### config.mk
export PLATFORM = ihp-sg13g2
export DESIGN_NAME = gpr_write_arbiter
export DESIGN_NICKNAME = d
export VERILOG_FILES = /design/src/rtl/gpr_write_arbiter.sv
export SDC_FILE = /design/constraint.sdc
export NUM_CORES = 1
export LEC_CHECK = 0
export BUFFER_PORTS_ARGS = -buffer_cell sg13g2_buf_2
export CAP_MARGIN = 20
export CELL_PAD_IN_SITES_DETAIL_PLACEMENT = 1
export CELL_PAD_IN_SITES_GLOBAL_PLACEMENT = 2
export CORE_MARGIN = 22
export CORE_UTILIZATION = 30
export DETAILED_ROUTE_END_ITERATION = 6
export PLACE_DENSITY = 0.85
export SLEW_MARGIN = 40
export SYNTH_ARGS = -nofsm -noshare
export SYNTH_HDL_FRONTEND = slang
export SYNTH_SLANG_ARGS = --single-unit
### constraint.sdc
create_clock -name i_clock -period 1.1 [get_ports i_clock]
set_input_delay 0.055 -clock i_clock [delete_from_list [all_inputs] [get_ports i_clock]]
set_output_delay 0.055 -clock i_clock [all_outputs]
set_load 0.005 [all_outputs]
### src/rtl/gpr_write_arbiter.sv
// Shares the GPR write port: writeback wins combinationally (0 added latency), a losing LU result parks
// in a 1-entry buffer (o_luReady low while held); after STARVE_LIMIT lost cycles o_wbStall drains it. Option: GPR_ARB_BYPASS_EN.
module gpr_write_arbiter #(
   parameter int DATA_WIDTH   = 32,
   parameter int ADDR_WIDTH   = 5,
   parameter int STARVE_LIMIT = 4
) (
   input  logic                  i_clock,
   input  logic                  i_reset,
   input  logic                  i_wbValid,
   input  logic                  i_wbRegWrEnable,
   input  logic [ADDR_WIDTH-1:0] i_wbRegWrAddr,
   input  logic [DATA_WIDTH-1:0] i_wbRegWrData,
   output logic                  o_wbStall,
   input  logic                  i_luValid,
   output logic                  o_luReady,
   input  logic [ADDR_WIDTH-1:0] i_luRegWrAddr,
   input  logic [DATA_WIDTH-1:0] i_luRegWrData,
`ifdef GPR_ARB_BYPASS_EN
   output logic                  o_pendValid,
   output logic [ADDR_WIDTH-1:0] o_pendAddr,
   output logic [DATA_WIDTH-1:0] o_pendData,
`endif
   output logic                  o_regWrEnable,
   output logic [ADDR_WIDTH-1:0] o_regWrAddr,
   output logic [DATA_WIDTH-1:0] o_regWrData
);

   typedef enum logic [1:0] {IDLE, PENDING, DRAIN} state_t;

   localparam logic [3:0] LIMIT = 4'(STARVE_LIMIT);

   state_t                state, nextState;
   logic [3:0]            cnt, nextCnt;
   logic [ADDR_WIDTH-1:0] bufAddr;
   logic [DATA_WIDTH-1:0] bufData;
   logic                  capture;
   logic                  wbActive;
   logic                  luLive;

   assign wbActive = i_wbValid & i_wbRegWrEnable & (i_wbRegWrAddr != '0);
   // Results to x0 are acknowledged but never reach the port or the buffer.
   assign luLive   = i_luValid & (i_luRegWrAddr != '0);

   always_comb begin
      nextState     = state;
      nextCnt       = cnt;
      capture       = 1'b0;
      o_luReady     = 1'b0;
      o_wbStall     = 1'b0;
      o_regWrEnable = 1'b0;
      o_regWrAddr   = '0;
      o_regWrData   = '0;

      case (state)
         IDLE: begin
            o_luReady = 1'b1;
            if (wbActive) begin
               o_regWrEnable = 1'b1;
               o_regWrAddr   = i_wbRegWrAddr;
               o_regWrData   = i_wbRegWrData;
               if (luLive) begin
                  capture   = 1'b1;
                  nextCnt   = 4'd1;
                  nextState = (STARVE_LIMIT == 1) ? DRAIN : PENDING;
               end
            end else if (luLive) begin
               o_regWrEnable = 1'b1;
               o_regWrAddr   = i_luRegWrAddr;
               o_regWrData   = i_luRegWrData;
            end
         end
         PENDING: begin
            o_regWrEnable = 1'b1;
            if (!wbActive) begin
               o_regWrAddr = bufAddr;
               o_regWrData = bufData;
               nextCnt     = 4'd0;
               nextState   = IDLE;
            end else begin
               o_regWrAddr = i_wbRegWrAddr;
               o_regWrData = i_wbRegWrData;
               nextCnt     = cnt + 4'd1;
               nextState   = (cnt + 4'd1 == LIMIT) ? DRAIN : PENDING;
            end
         end
         DRAIN: begin
            // The stall freezes MEM/WB, so the suppressed writeback retries next cycle.
            o_wbStall     = 1'b1;
            o_regWrEnable = 1'b1;
            o_regWrAddr   = bufAddr;
            o_regWrData   = bufData;
            nextCnt       = 4'd0;
            nextState     = IDLE;
         end
         default: nextState = IDLE;
      endcase

      if (i_reset) begin
         nextState     = IDLE;
         nextCnt       = 4'd0;
         capture       = 1'b0;
         o_luReady     = 1'b0;
         o_wbStall     = 1'b0;
         o_regWrEnable = 1'b0;
      end
   end

   always_ff @(posedge i_clock) begin
      if (i_reset) begin
         state   <= IDLE;
         cnt     <= 4'd0;
         bufAddr <= '0;
         bufData <= '0;
      end else begin
         state <= nextState;
         cnt   <= nextCnt;
         if (capture) begin
            bufAddr <= i_luRegWrAddr;
            bufData <= i_luRegWrData;
         end
      end
   end

`ifdef GPR_ARB_BYPASS_EN
   assign o_pendValid = (state != IDLE) & ~i_reset;
   assign o_pendAddr  = bufAddr;
   assign o_pendData  = bufData;
`endif

endmodule

==> impl.org, run 1 <==
** GRT
- First-pass GRT wire length :: 22800 um
- Entering global routing, the biggest net connects 9 pins.
- Global routing finished with a remaining overflow of 0.
- Via count of the first global-routing pass :: 3406
- Total Routing Usage GR :: 6.92%
- Number of antenna violations at the first check in global routing :: 0

** Clock tree
- After clock tree synthesis, the clock-pin slew on the worst setup and hold paths is 0.05 ns.
- Num Clock Sinks :: 43
- TritonCTS built the clock tree.
- Root Driver :: buf_4
- Number of buffers created by CTS :: 9
- Clock insertion delay at the later pin of the skew report :: 0.23 ns
- CTS built an H-tree with a depth of 3.
- Maximum buffer depth of the clock tree :: 2

** Floorplan
- The die is 171 um tall.
- # Taps :: 0
- The die is 171 um wide.
- Initial core utilization :: 30.7%
- # rows :: 33
- I/O pin cnt :: 119
- The die covers 29400 sq um.
- In this run the standard cell core region covers 15900 sq um.

** Setup path
- In this design, the stage delay of the slowest critical-path cell is 0.20 ns.
- The worst setup path is launched from a flop.
- Minimum setup slack among reg-to-reg paths :: -0.10 ns
- Type of the worst setup path :: reg2out
- STA puts the critical path data arrival time at 1.29 ns.
- On the critical path, the stage with the largest delay is an instance of dfrbpq_2.
- Critical-path cell list :: buf_8 > nand2b_2 > o21ai_1 > buf_8 > buf_8 > a22oi_1 > nand2_1 > buf_2
- Of all nets on the critical path, the largest fanout is 7.
- For the worst setup path, the data required time is 1.04 ns.
- The worst setup path is captured at an output pin.
- The cell that appears most often on the critical path is buf_8.

** Timing
- Measured slew at the worst slew-check pin :: 0.223 ns
- Setup repair after global routing could not meet its margin everywhere.
- Dividing the final minimum period by the clock period gives 122%.
- For the final routed database, the setup TNS stands at -10.26 ns.
- Setup ws final :: -0.244 ns
- Max Clock Freq :: 744 MHz
- Final count of negative-setup-slack endpoints :: 71
- Relative max-transition margin :: 91.1%
- After layout, the minimum clock period comes to 1.34 ns.
- The final hold violation count came to 0.
- Across the routed clock network, the largest skew measured is 0.00338 ns.
- The number of max-fanout violations in the final report was 0.
- The number of slew-limit violations in the final report is 0.

** Synthesis
- In the synthesized netlist, the number of instances is 342.
- Dominant synthesized flop cell :: dfrbpq_1
- Most area-consuming cells after synthesis :: dfrbpq_1 43%, nand2_1 22%, a22oi_1 8.0%
- Mean post-synth cell area :: 14.3 sq um
- Summed over its instances, the top area cell type makes up 43.2% of the synthesized netlist area.
- For this run, the number of Yosys warnings is 1.
- After synthesis, flip-flops and latches occupy 43.2% of the total area.
- Synthesis-stage register bit count :: 43
- Netlist area before placement :: 4880 sq um
- Leading area contributor after synthesis :: dfrbpq_1
- The synthesized netlist contains 29 unique library cells.

** Detailed routing
- Metal3 wire len :: 5940 um
- Overall routed net length :: 15100 um
- Routed via count :: 3058
- In the routed layout, each cell is associated on average with a via count of 5.03.
- After detailed routing, the number of remaining DRC violations is 0.
- Total routed wire length on the Metal2 layer :: 8990 um
- The pre-antenna-repair detailed-routing pass consisted of 4 iterations.
- Wire segments on Metal4 add up to 189 um in the final route.
- Dividing the detail-routed wire length by the instance count gives 24.9 um.
- For this block, the initial DRC count from the detailed router was 108.
- In this run the remaining antenna-violating nets after routing total 0.

** Power and ir drop
- IR drop worst, VDD :: 18.5 mV
- Summed over all cells, the static leakage comes to 494 nW.
- For this design the ratio of total power to cell area is 441 nW/um^2.

** Final layout
- The area growth from synthesis to layout is 62.6%.
- Leaving out fill and tap cells, the most frequent cells in the layout are 138 x buf_2, 120 x nand2_1, 43 x tiehi, 41 x o21ai_1, 41 x dfrbpq_1.
- The filler cells instantiated in the layout total 1167.
- Register cell area after layout :: 2110 sq um
- Area of the multi-input gates :: 2430 sq um
- Antenna cell count :: 0
- Of the cells placed in the final design, the portion with a size suffix greater than 1 is 36.2%.
- Total number of nets in the final design :: 684
- Most frequent standard cell in the layout excluding fill and tap cells :: buf_2
- Once layout is complete, the utilization of the core stands at 50.0%.

** Run status
- The checks that failed: negative setup slack.
- Outcome :: finished, violations left

** Placed design
- The congestion estimate from routability-driven global placement came to 0.536.
- I/O Buffers :: 118
- HPWL after detailed placement :: 11600 um

** Hold path
- The tightest min-delay check is of the in2reg type.

** Run
- The tool flagged a number of max-cap violations equal to 0.
==> path summary, 6_finish.rpt <==
path | start | to | cells past startpoint
min reg2reg | bufData[10]$_SDFFE_PP0P_ | bufData[10]$_SDFFE_PP0P_ | 2
max reg2reg | state[0]$_SDFFE_PP0P_ | bufData[15]$_SDFFE_PP0P_ | 10
max | state[1]$_SDFFE_PP0P_ | o_regWrData[23] | 8
min | i_luRegWrAddr[4] | bufAddr[4]$_SDFFE_PP0P_ | 4
==> state kept, by name, summed over array words and instances, names as in the netlist <==
register  count
bufAddr       5
cnt           4
state         2
bufData      32
==> power by group <==
part | internal [W] | switching [W] | total, W
logic | 0.000344 | 0.000275 | 0.000619
registers | 0.00217 | 0.0000183 | 0.00219
clock network | 0.000315 | 0.000377 | 0.000692
==> timing repair <==
action | in CTS | in global routing
setup buffers | 19 | 20
resized for setup | 59 | 33
hold buffers | 33 | 1
cloned | 0 | 0
setup endpoints to repair | 59 | 81
hold endpoints to repair | 33 | 1
pin swaps | 69 | 23
==> layout make-up <==
| class | count | share of cell area, % |
|---|---|---|
| inverter | 7 | 0.481 |
| tie | 43 | 3.94 |
| multi-input combinational | 267 | 30.6 |
| clock buffer | 9 | 1.65 |
| sequential | 43 | 26.6 |
| clock inverter | 5 | 0.343 |
| timing repair buffer | 234 | 36.3 |
==> stage by stage <==
step           area (sq um)  power (W)  std cells  hold WS [ns]  setup WS [ns]
5_1_grt                7930    0.00365        608        0.0523         -0.336
4_1_cts                7720    0.00350        606       0.00693         -0.196
3_3_place_gp           6430    0.00267        540         0.223         -0.105
6_report               7930    0.00350        608        0.0704         -0.244
3_5_place_dp           6430    0.00268        540         0.229         -0.144
2_1_floorplan          5180    0.00242        384         0.116         0.0839
==> Yosys cell counts (3+ instances only) <==
| cell | number |
|---|---|
| nor3_1 | 3 |
| a21o_1 | 4 |
| o21ai_1 | 41 |
| nor2_1 | 4 |
| nand2b_1 | 6 |
| dfrbpq_1 | 43 |
| a221oi_1 | 3 |
| inv_1 | 7 |
| nand2_1 | 147 |
| a21oi_1 | 4 |
| buf_1 | 7 |
| buf_8 | 14 |
| nand3_1 | 4 |
| a22oi_1 | 36 |
==> critical path, delay by kind of cell, from the launching register on <==
family | cells | cell delay [ns]
simple gates | 2 | 0.17
flops | 1 | 0.20
compound gates | 2 | 0.26
buf+inv | 4 | 0.42
==> kinds of logic after synthesis <==
| logic type | Yosys count | share of synthesized area (%) |
|---|---|---|
| multiplexers | 1 | 0.372 |
| flip-flops | 43 | 43.2 |
| AO/OA/AOI/OAI | 89 | 18.6 |
| XOR/XNOR | 1 | 0.298 |
| AND/OR/NAND/NOR | 176 | 28.1 |
| other | 1 | 0.149 |
| buffers and inverters | 31 | 9.27 |
==> layer usage <==
| layer | vias to the layer above | share of wire (%) | GRT usage (%) |
|---|---|---|---|
| Metal1 | 1679 | - | - |
| Metal2 | 1354 | 59 | 19.1 |
| Metal3 | 25 | 39 | 9.79 |
| Metal4 | 0 | 1.3 | 0 |
| Metal5 | - | 0 | 0 |
No activity file was read; power rests on OpenSTA's default activity.
==> inputs of run 2 (changes only) <==
--- a/config.mk
+++ b/config.mk
@@ -13,6 +13,7 @@
 export CORE_UTILIZATION = 30
 export DETAILED_ROUTE_END_ITERATION = 6
 export PLACE_DENSITY = 0.85
+export SKIP_CTS_REPAIR_TIMING = 1
 export SLEW_MARGIN = 40
 export SYNTH_ARGS = -nofsm -noshare
 export SYNTH_HDL_FRONTEND = slang
==> run 2 against run 1 <==
Effect of this change: the run still ends with negative setup slack unresolved; wire length down 0.93%; sequential share of layout area fell by 0.78 points; power up 0.51%; clock power is 0.7% lower; maximum frequency is 4.4% higher; die area did not move; hold slack got worse by 0.062 ns; first-iteration DRC count decreased by 0.93%; count of clock-buffer cells in the layout did not move; design area rose by 3.0%; sequential power is essentially flat; critical path depth did not move; largest power group unchanged.
==> impl.org, run 2 (synthesized netlist as in run 1, its figures left out) <==
** Run status
- The flow ran to the end, but the final reports show violations.
- The final reports fail on negative setup slack.

** Timing
- Measured slew at the worst slew-check pin :: 0.259 ns (+0.0356 ns)
- The worst path setup slack after routing is -0.188 ns (+0.0566 ns).
- The minimum clock period is 1.29 ns (-0.0566 ns).
- The final sum of negative setup slack came to -9.97 ns (+0.293 ns).
- Max-fanout violation count :: 0 (unchanged)
- The worst clock skew on the final layout came to 0.00534 ns (+0.00197 ns).
- Slew Limit Fails :: 0 (unchanged)
- The worst-case headroom to the max-slew limit was 89.7% (-1.4 points).
- Tcrit/Tclk final :: 117% (-5.1 points)
- The upper clock frequency limit came to 777 MHz (+4.4%).
- RSZ-0062 raised after global routing :: yes
- The final hold violation count was 0 (unchanged).
- The final setup violation count is 74 (+4.2%).

** Floorplan
- DIE HEIGHT :: 171 um (unchanged)
- The area of the core is 15900 sq um (unchanged).
- The number of I/O pins was 119 (unchanged).
- X dimension of the die :: 171 um (unchanged)
- Initial core utilization :: 30.7% (unchanged)
- # rows :: 33 (unchanged)
- The tapcell count came to 0 (unchanged).
- Die Footprint :: 29400 sq um (unchanged)

** Power and ir drop
- Portion of total power attributed to combinational logic :: 18.2% (+0.5 points)
- Switching power of the nets :: 0.000668 W (-0.27%)
- Design internal power :: 0.00285 W (+0.69%)
- Flop pwr share :: 62.2% (-0.3 points)
- The cell leakage power came to 490 nW (-0.95%).
- The proportion of power drawn by the clock network is 19.5% (-0.3 points).
- The peak ir drop on the vdd network was 29.3 mV (+58%).
- The cell area power density is 431 nW/um^2 (-2.4%).
- The share of total power consumed by net switching came to 19.0% (-0.15 points).

** Setup path
- Worst-path cell with the longest stage delay :: dfrbpq_2
- Cell type with the highest occurrence count on the critical path :: buf_8
- Startpoint class of the critical path :: flop
- The worst endpoint data arrival time is 1.23 ns (-0.06 ns).
- Type of the worst setup path :: reg2out
- The data required time at the worst endpoint came to 1.04 ns (about the same).
- The kind of cell with the highest combined delay along the critical path is buffers and inverters.
- Endpoint kind of the worst setup timing path :: output pin
- The critical path starts at state[1]$_SDFFE_PP0P_.
- Slowest Stage Delay on Critical Path :: 0.20 ns (about the same)
- The worst register-to-register path begins at state[0]$_SDFFE_PP0P_.
- CP max FO :: 7 (unchanged)
- Minimum setup slack among reg-to-reg paths :: -0.19 ns (-0.09 ns)
- The most critical setup path has its endpoint at o_regWrData[23].
- The worst register-to-register path ends at bufData[15]$_SDFFE_PP0P_.
- Critical-path cell list :: buf_8 > nand2b_2 > o21ai_1 > buf_8 > buf_8 > a22oi_1 > nand2_1 > buf_2
- Cell count along the critical path :: 8 (unchanged)
- Bufs and invs on worst path :: 4 (unchanged)
- Cell depth of the worst flop-to-flop path :: 8 (-2)

** GRT
- GR Overflow Total :: 0 (unchanged)
- Metal2 track demand over resource :: 16.5% (-2.6 points)
- GR Util Metal3 :: 9.32% (-0.47 points)
- Total Routing Usage GR :: 6.23% (-0.69 points)
- Via count of the first global-routing pass :: 3135 (-8.0%)
- First-pass GRT wire length :: 20400 um (-10%)
- The fraction of Metal4 tracks used by global routing came to 0% (unchanged).
- Maximum number of pins on one net before global-route repair :: 9 (unchanged)
- Most utilized layer in the global route result :: Metal2
- Number of antenna violations at the first check in global routing :: 0 (unchanged)

** Final layout
- The number of diodes added for antenna fixing was 0 (unchanged).
- More flip-flops sit in one register than any other, and that register is bufData.
- Leaving out fill and tap cells, the most frequent cells in the layout are 130 x buf_2, 113 x nand2_1, 43 x tiehi, 41 x o21ai_1, 41 x dfrbpq_1.
- The largest registers in the layout are bufData x32, bufAddr x5, cnt x4.
- The cell area after layout came to 8170 sq um (+3.0%).
- The final-stage net count is 681 (-0.44%).
- Share of final-layout standard cells stronger than drive strength 1 :: 36.7% (+0.51 points)
- Number of flip-flops under the largest register name :: 32 (unchanged)
- Leaving out fill and tap cells, the most frequent cell in the layout is buf_2.
- From synthesis to final layout, the design area changed by 67.5%.

** Clock tree
- The number of clock buffers inserted by TritonCTS was 9 (unchanged).
- Maximum buffer depth of the clock tree :: 2 (unchanged)
- Clk pin slew, worst setup/hold paths :: 0.05 ns (about the same)
- CTS tree :: done
- Root Driver :: buf_4
- Num Clock Sinks :: 43 (unchanged)
- Clock insertion delay at the later pin of the skew report :: 0.23 ns (about the same)
- The H-tree depth was 3 (unchanged).

** Detailed routing
- The detailed-router iteration count before antenna repair is 4 (unchanged).
- Number of design rule violations left after detail routing :: 0 (unchanged)
- Routed via count :: 3041 (-0.56%)
- Number of vias per cell :: 5.03 (about the same)
- The routed wirelength normalized by instance count was 24.7 um (-0.44%).
- Remaining number of nets flagged by the antenna check after routing :: 0 (unchanged)
- The post-detailed-routing wire length came to 15000 um (-0.93%).
- 1st-iter DRT viols :: 107 (-0.93%)

** Placed design
- The placer's final routability congestion estimate was 0.536 (unchanged).
- The half-perimeter wire length after detailed placement was 11600 um (unchanged).
- I/O Buffers :: 118 (unchanged)
- Placed Instance Area :: 6430 sq um (unchanged)

** Run
- The max-capacitance violation count was 0 (unchanged).

** Hold path
- Critical hold path startpoint :: i_luRegWrData[2]
- Hold Path Class :: in2reg
[run 2: per-layer routing]
layer | routed length [um] | share of wire, %
Metal2 | 8960 | 60
Metal5 | 0 | 0
Metal4 | 147 | 0.98
Metal3 | 5870 | 39
[run 2: worst min path at each step]
stage / cells after the start / to
after floorplan: 1 / state[0]$_SDFFE_PP0P_
after global placement: 3 / bufData[3]$_SDFFE_PP0P_
after detailed placement: 3 / bufData[24]$_SDFFE_PP0P_
after CTS: 3 / bufData[18]$_SDFFE_PP0P_
after global routing: 3 / bufData[2]$_SDFFE_PP0P_
final: 3 / bufData[2]$_SDFFE_PP0P_
[run 2: tightest hold or removal path, cell delays in order]
cell and delay, ns:
buf_2 0.06, nand2_2 0.04, o21ai_1 0.04
[run 2: cell type report]
type / instances / area [sq um]
inverter: 7 / 38.1
timing repair buffer: 231 / 3100
sequential: 43 / 2110
multi-input combinational: 267 / 2450
clock buffer: 9 / 131
clock inverter: 5 / 27.2
fill: 1143 / 7700
tie: 43 / 312
[run 2: power groups by stage]
| stage | sequential [W] | combinational (W) | clock [W] |
|---|---|---|---|
| floorplan | 0.00221 | 0.000212 | 0 |
| global placement | 0.00222 | 0.000454 | 0 |
| detailed placement | 0.00222 | 0.000464 | 0 |
| CTS | 0.00219 | 0.000466 | 0.000715 |
| global route | 0.00219 | 0.000700 | 0.000780 |
| finish | 0.00219 | 0.000642 | 0.000687 |
[run 2: metrics by stage]
step | worst slack [ns] | power [W] | util, % | hold slack [ns] | cells
2_1_floorplan | 0.0839 | 0.00242 | - | 0.116 | 384
3_3_place_gp | -0.105 | 0.00267 | 40.5 | 0.223 | 540
3_5_place_dp | -0.144 | 0.00268 | 40.5 | 0.229 | 540
4_1_cts | -0.381 | 0.00337 | 41.5 | -0.0224 | 554
5_1_grt | -0.295 | 0.00367 | 51.5 | 0.0109 | 605
6_report | -0.188 | 0.00352 | 51.5 | 0.00799 | 605
==> inputs of run 3 (changes only) <==
--- a/config.mk
+++ b/config.mk
@@ -12,7 +12,7 @@
 export CORE_MARGIN = 22
 export CORE_UTILIZATION = 30
 export DETAILED_ROUTE_END_ITERATION = 6
-export PLACE_DENSITY = 0.85
+export PLACE_DENSITY = 0.89
 export SKIP_CTS_REPAIR_TIMING = 1
 export SLEW_MARGIN = 40
 export SYNTH_ARGS = -nofsm -noshare
==> run 3 against run 2 <==
Effect of this change: the flow still finishes with violations (negative setup slack); critical path depth is the same; count of clock-buffer cells in the layout is the same; sequential power is essentially flat; die area is the same; critical endpoint unchanged; highest routed layer unchanged.
==> impl.org, run 3 (synthesized netlist as in run 1, its figures left out) <==
** Placed design
- The setup slack after placement came to -0.0416 ns (+0.102 ns).
- The placer's final routability congestion estimate came to 0.542 (+1.0%).
- I/O Buffers :: 118 (unchanged)
- Inst Count DP :: 539 (-0.19%)
- The half-perimeter wire length after detailed placement came to 11500 um (-0.75%).

** Detailed routing
- Remaining number of nets flagged by the antenna check after routing :: 0 (unchanged)
- Number of design rule violations left after detail routing :: 0 (unchanged)
- The routed wirelength normalized by instance count came to 23.9 um (-3.3%).
- 1st-iter DRT viols :: 116 (+8.4%)
- The post-detailed-routing wire length was 14300 um (-4.7%).
- Routed via count :: 3050 (+0.30%)
- Number of optimization iterations in the first detailed-route pass :: 4 (unchanged)
- Number of vias per cell :: 5.12 (+1.8%)

** Clock tree
- The H-tree depth came to 3 (unchanged).
- The insertion delay to the later sink of the worst-skew pair came to 0.23 ns (about the same).
- Maximum buffer depth of the clock tree :: 2 (unchanged)
- Num Clock Sinks :: 43 (unchanged)
- The number of clock buffers inserted by TritonCTS was 9 (unchanged).
- The root buffer cell chosen for the clock tree is buf_4.
- TritonCTS built the clock tree.
- Clk pin slew, worst setup/hold paths :: 0.05 ns (about the same)

** Power and ir drop
- The peak ir drop on the vdd network came to 6.41 mV (-78%).
- Portion of total power attributed to combinational logic :: 16.9% (-1.3 points)
- Proportion of total power due to net switching :: 18.6% (-0.42 points)
- Leakage dissipation :: 512 nW (+4.6%)
- PD cells :: 463 nW/um^2 (+7.5%)
- Flop pwr share :: 63.4% (+1.2 points)
- The cell-internal power is 0.00281 W (-1.4%).
- The net switching power came to 0.000641 W (-4.1%).
- The proportion of power drawn by the clock network is 19.6% (about the same).

** Timing
- The number of max-fanout violations in the final report is 0 (unchanged).
- Final Critical Period :: 1.30 ns (+0.00847 ns)
- Final setup TNS :: -5.45 ns (+4.52 ns)
- Max Clock Freq :: 771 MHz (-0.65%)
- Hold slack final :: 0.00139 ns (-0.00659 ns)
- The actual transition at the worst max-transition pin is 0.184 ns (-0.0749 ns).
- The worst-case headroom to the max-slew limit is 92.7% (+3.0 points).
- Hold violation total from the final report :: 0 (unchanged)
- Worst-case clock skew :: 0.00380 ns (-0.00154 ns)
- The worst path setup slack after routing is -0.196 ns (-0.00847 ns).
- Setup repair after global routing could not meet its margin everywhere.
- Final count of negative-setup-slack endpoints :: 37 (-50%)
- The final cycle utilization of the critical path is 118% (+0.77 points).
- The number of slew-limit violations in the final report was 0 (unchanged).

** Setup path
- The worst setup path is launched from a flop.
- Endpoint kind of the worst setup timing path :: output pin
- The worst endpoint data arrival time is 1.24 ns (about the same).
- Type of the worst setup path :: reg2out
- The data required time at the worst endpoint came to 1.04 ns (about the same).
- CP max FO :: 8 (+1)

** Floorplan
- # rows :: 33 (unchanged)
- X dimension of the die :: 171 um (unchanged)
- Die Footprint :: 29400 sq um (unchanged)
- The vertical extent of the die came to 171 um (unchanged).
- The area of the core came to 15900 sq um (unchanged).
- The tapcell count is 0 (unchanged).
- The effective utilization at floorplan is 30.7% (unchanged).
- I/O pin cnt :: 119 (unchanged)

** Final layout
- Registers with the most flip-flops :: bufData x32, bufAddr x5, cnt x4
- Most frequent standard cell in the layout excluding fill and tap cells :: nand2_1
- The number of flip-flops under the largest register name is 32 (unchanged).
- Number of filler instances in the final layout :: 1184 (+3.6%)
- Most used cells in the layout excluding fill and tap cells :: 147 x nand2_1, 138 x buf_2, 43 x tiehi, 41 x o21ai_1, 41 x dfrbpq_1
- From synthesis to final layout, the design area changed by 52.8%.
- Biggest register :: bufData
- Antenna cell count :: 0 (unchanged)
- The final-stage net count was 672 (-1.3%).
- Non-filler cells in the finished layout :: 596 (-1.5%)
- Share of final-layout standard cells stronger than drive strength 1 :: 30.0% (-6.7 points)

** GRT
- Via count of the first global-routing pass :: 3152 (+0.54%)
- The remaining global-route overflow was 0 (unchanged).
- The first-pass GRT wire length came to 20100 um (-1.4%).
- Maximum number of pins on one net before global-route repair :: 9 (unchanged)
- The total global routing track utilization was 6.16% (-0.069 points).
- Number of antenna violations at the first check in global routing :: 0 (unchanged)

** Run status
- Violations in the final reports :: negative setup slack
- Outcome :: finished, violations left

** Run
- The max-capacitance violation count came to 0 (unchanged).

** Hold path
- Hold Path Class :: in2reg
-- run 3: changes by cell type in the layout (fill, tap and decap cells not counted), sizes merged --
cell         delta
buf             -7
dlygate4sd3     -2
-- run 3: power groups by stage --
stage | logic [W] | clock network, W | registers (W)
floorplan | 0.000212 | 0 | 0.00221
global placement | 0.000479 | 0 | 0.00221
detailed placement | 0.000493 | 0 | 0.00222
CTS | 0.000495 | 0.000710 | 0.00219
global route | 0.000641 | 0.000766 | 0.00219
finish | 0.000584 | 0.000677 | 0.00219
-- run 3: area by class of cell --
cell class	count	area, sq um	area share, %
multi-input combinational	267	2310	31.0
timing repair buffer	222	2520	33.8
clock inverter	5	27.2	0.365
inverter	7	38.1	0.512
sequential	43	2110	28.3
clock buffer	9	131	1.75
tie	43	312	4.19
-- run 3: metrics by stage --
step / total power [W] / utilization (%) / area [sq um]
3_3_place_gp: 0.00269 / 41.3 / 6560
5_1_grt: 0.00360 / 46.9 / 7450
2_1_floorplan: 0.00242 / - / 5180
4_1_cts: 0.00339 / 42.3 / 6720
6_report: 0.00345 / 46.9 / 7450
3_5_place_dp: 0.00271 / 41.3 / 6560
-- run 3: path summary, 6_finish.rpt --
check                             end  slack (ns)  depth (start not counted)               startpoint
max                   o_regWrData[23]       -0.20                          8    state[1]$_SDFFE_PP0P_
min          bufData[29]$_SDFFE_PP0P_       0.001                          3        i_luRegWrData[29]
max reg2reg  bufData[13]$_SDFFE_PP0P_        0.04                          8    state[1]$_SDFFE_PP0P_
min reg2reg   bufData[6]$_SDFFE_PP0P_        0.30                          2  bufData[6]$_SDFFE_PP0P_
-- run 3: worst max-delay path: stages, from the launching register on --
cell and delay (ns):
dfrbpq_2 0.21, or2_1 0.14, buf_2 0.09, nor3_2 0.13
buf_8 0.13, buf_2 0.09, a22oi_1 0.08, nand2_1 0.06
buf_2 0.08
-- run 3: per-layer routing --
layer | wire length (um) | global-route usage, % | part of all wire (%) | up-vias
Metal5 | 0 | 0 | 0 | -
Metal4 | 110 | 0 | 0.77 | 0
Metal3 | 5770 | 9.32 | 40 | 22
Metal2 | 8380 | 16.2 | 59 | 1365
Metal1 | - | - | - | 1663
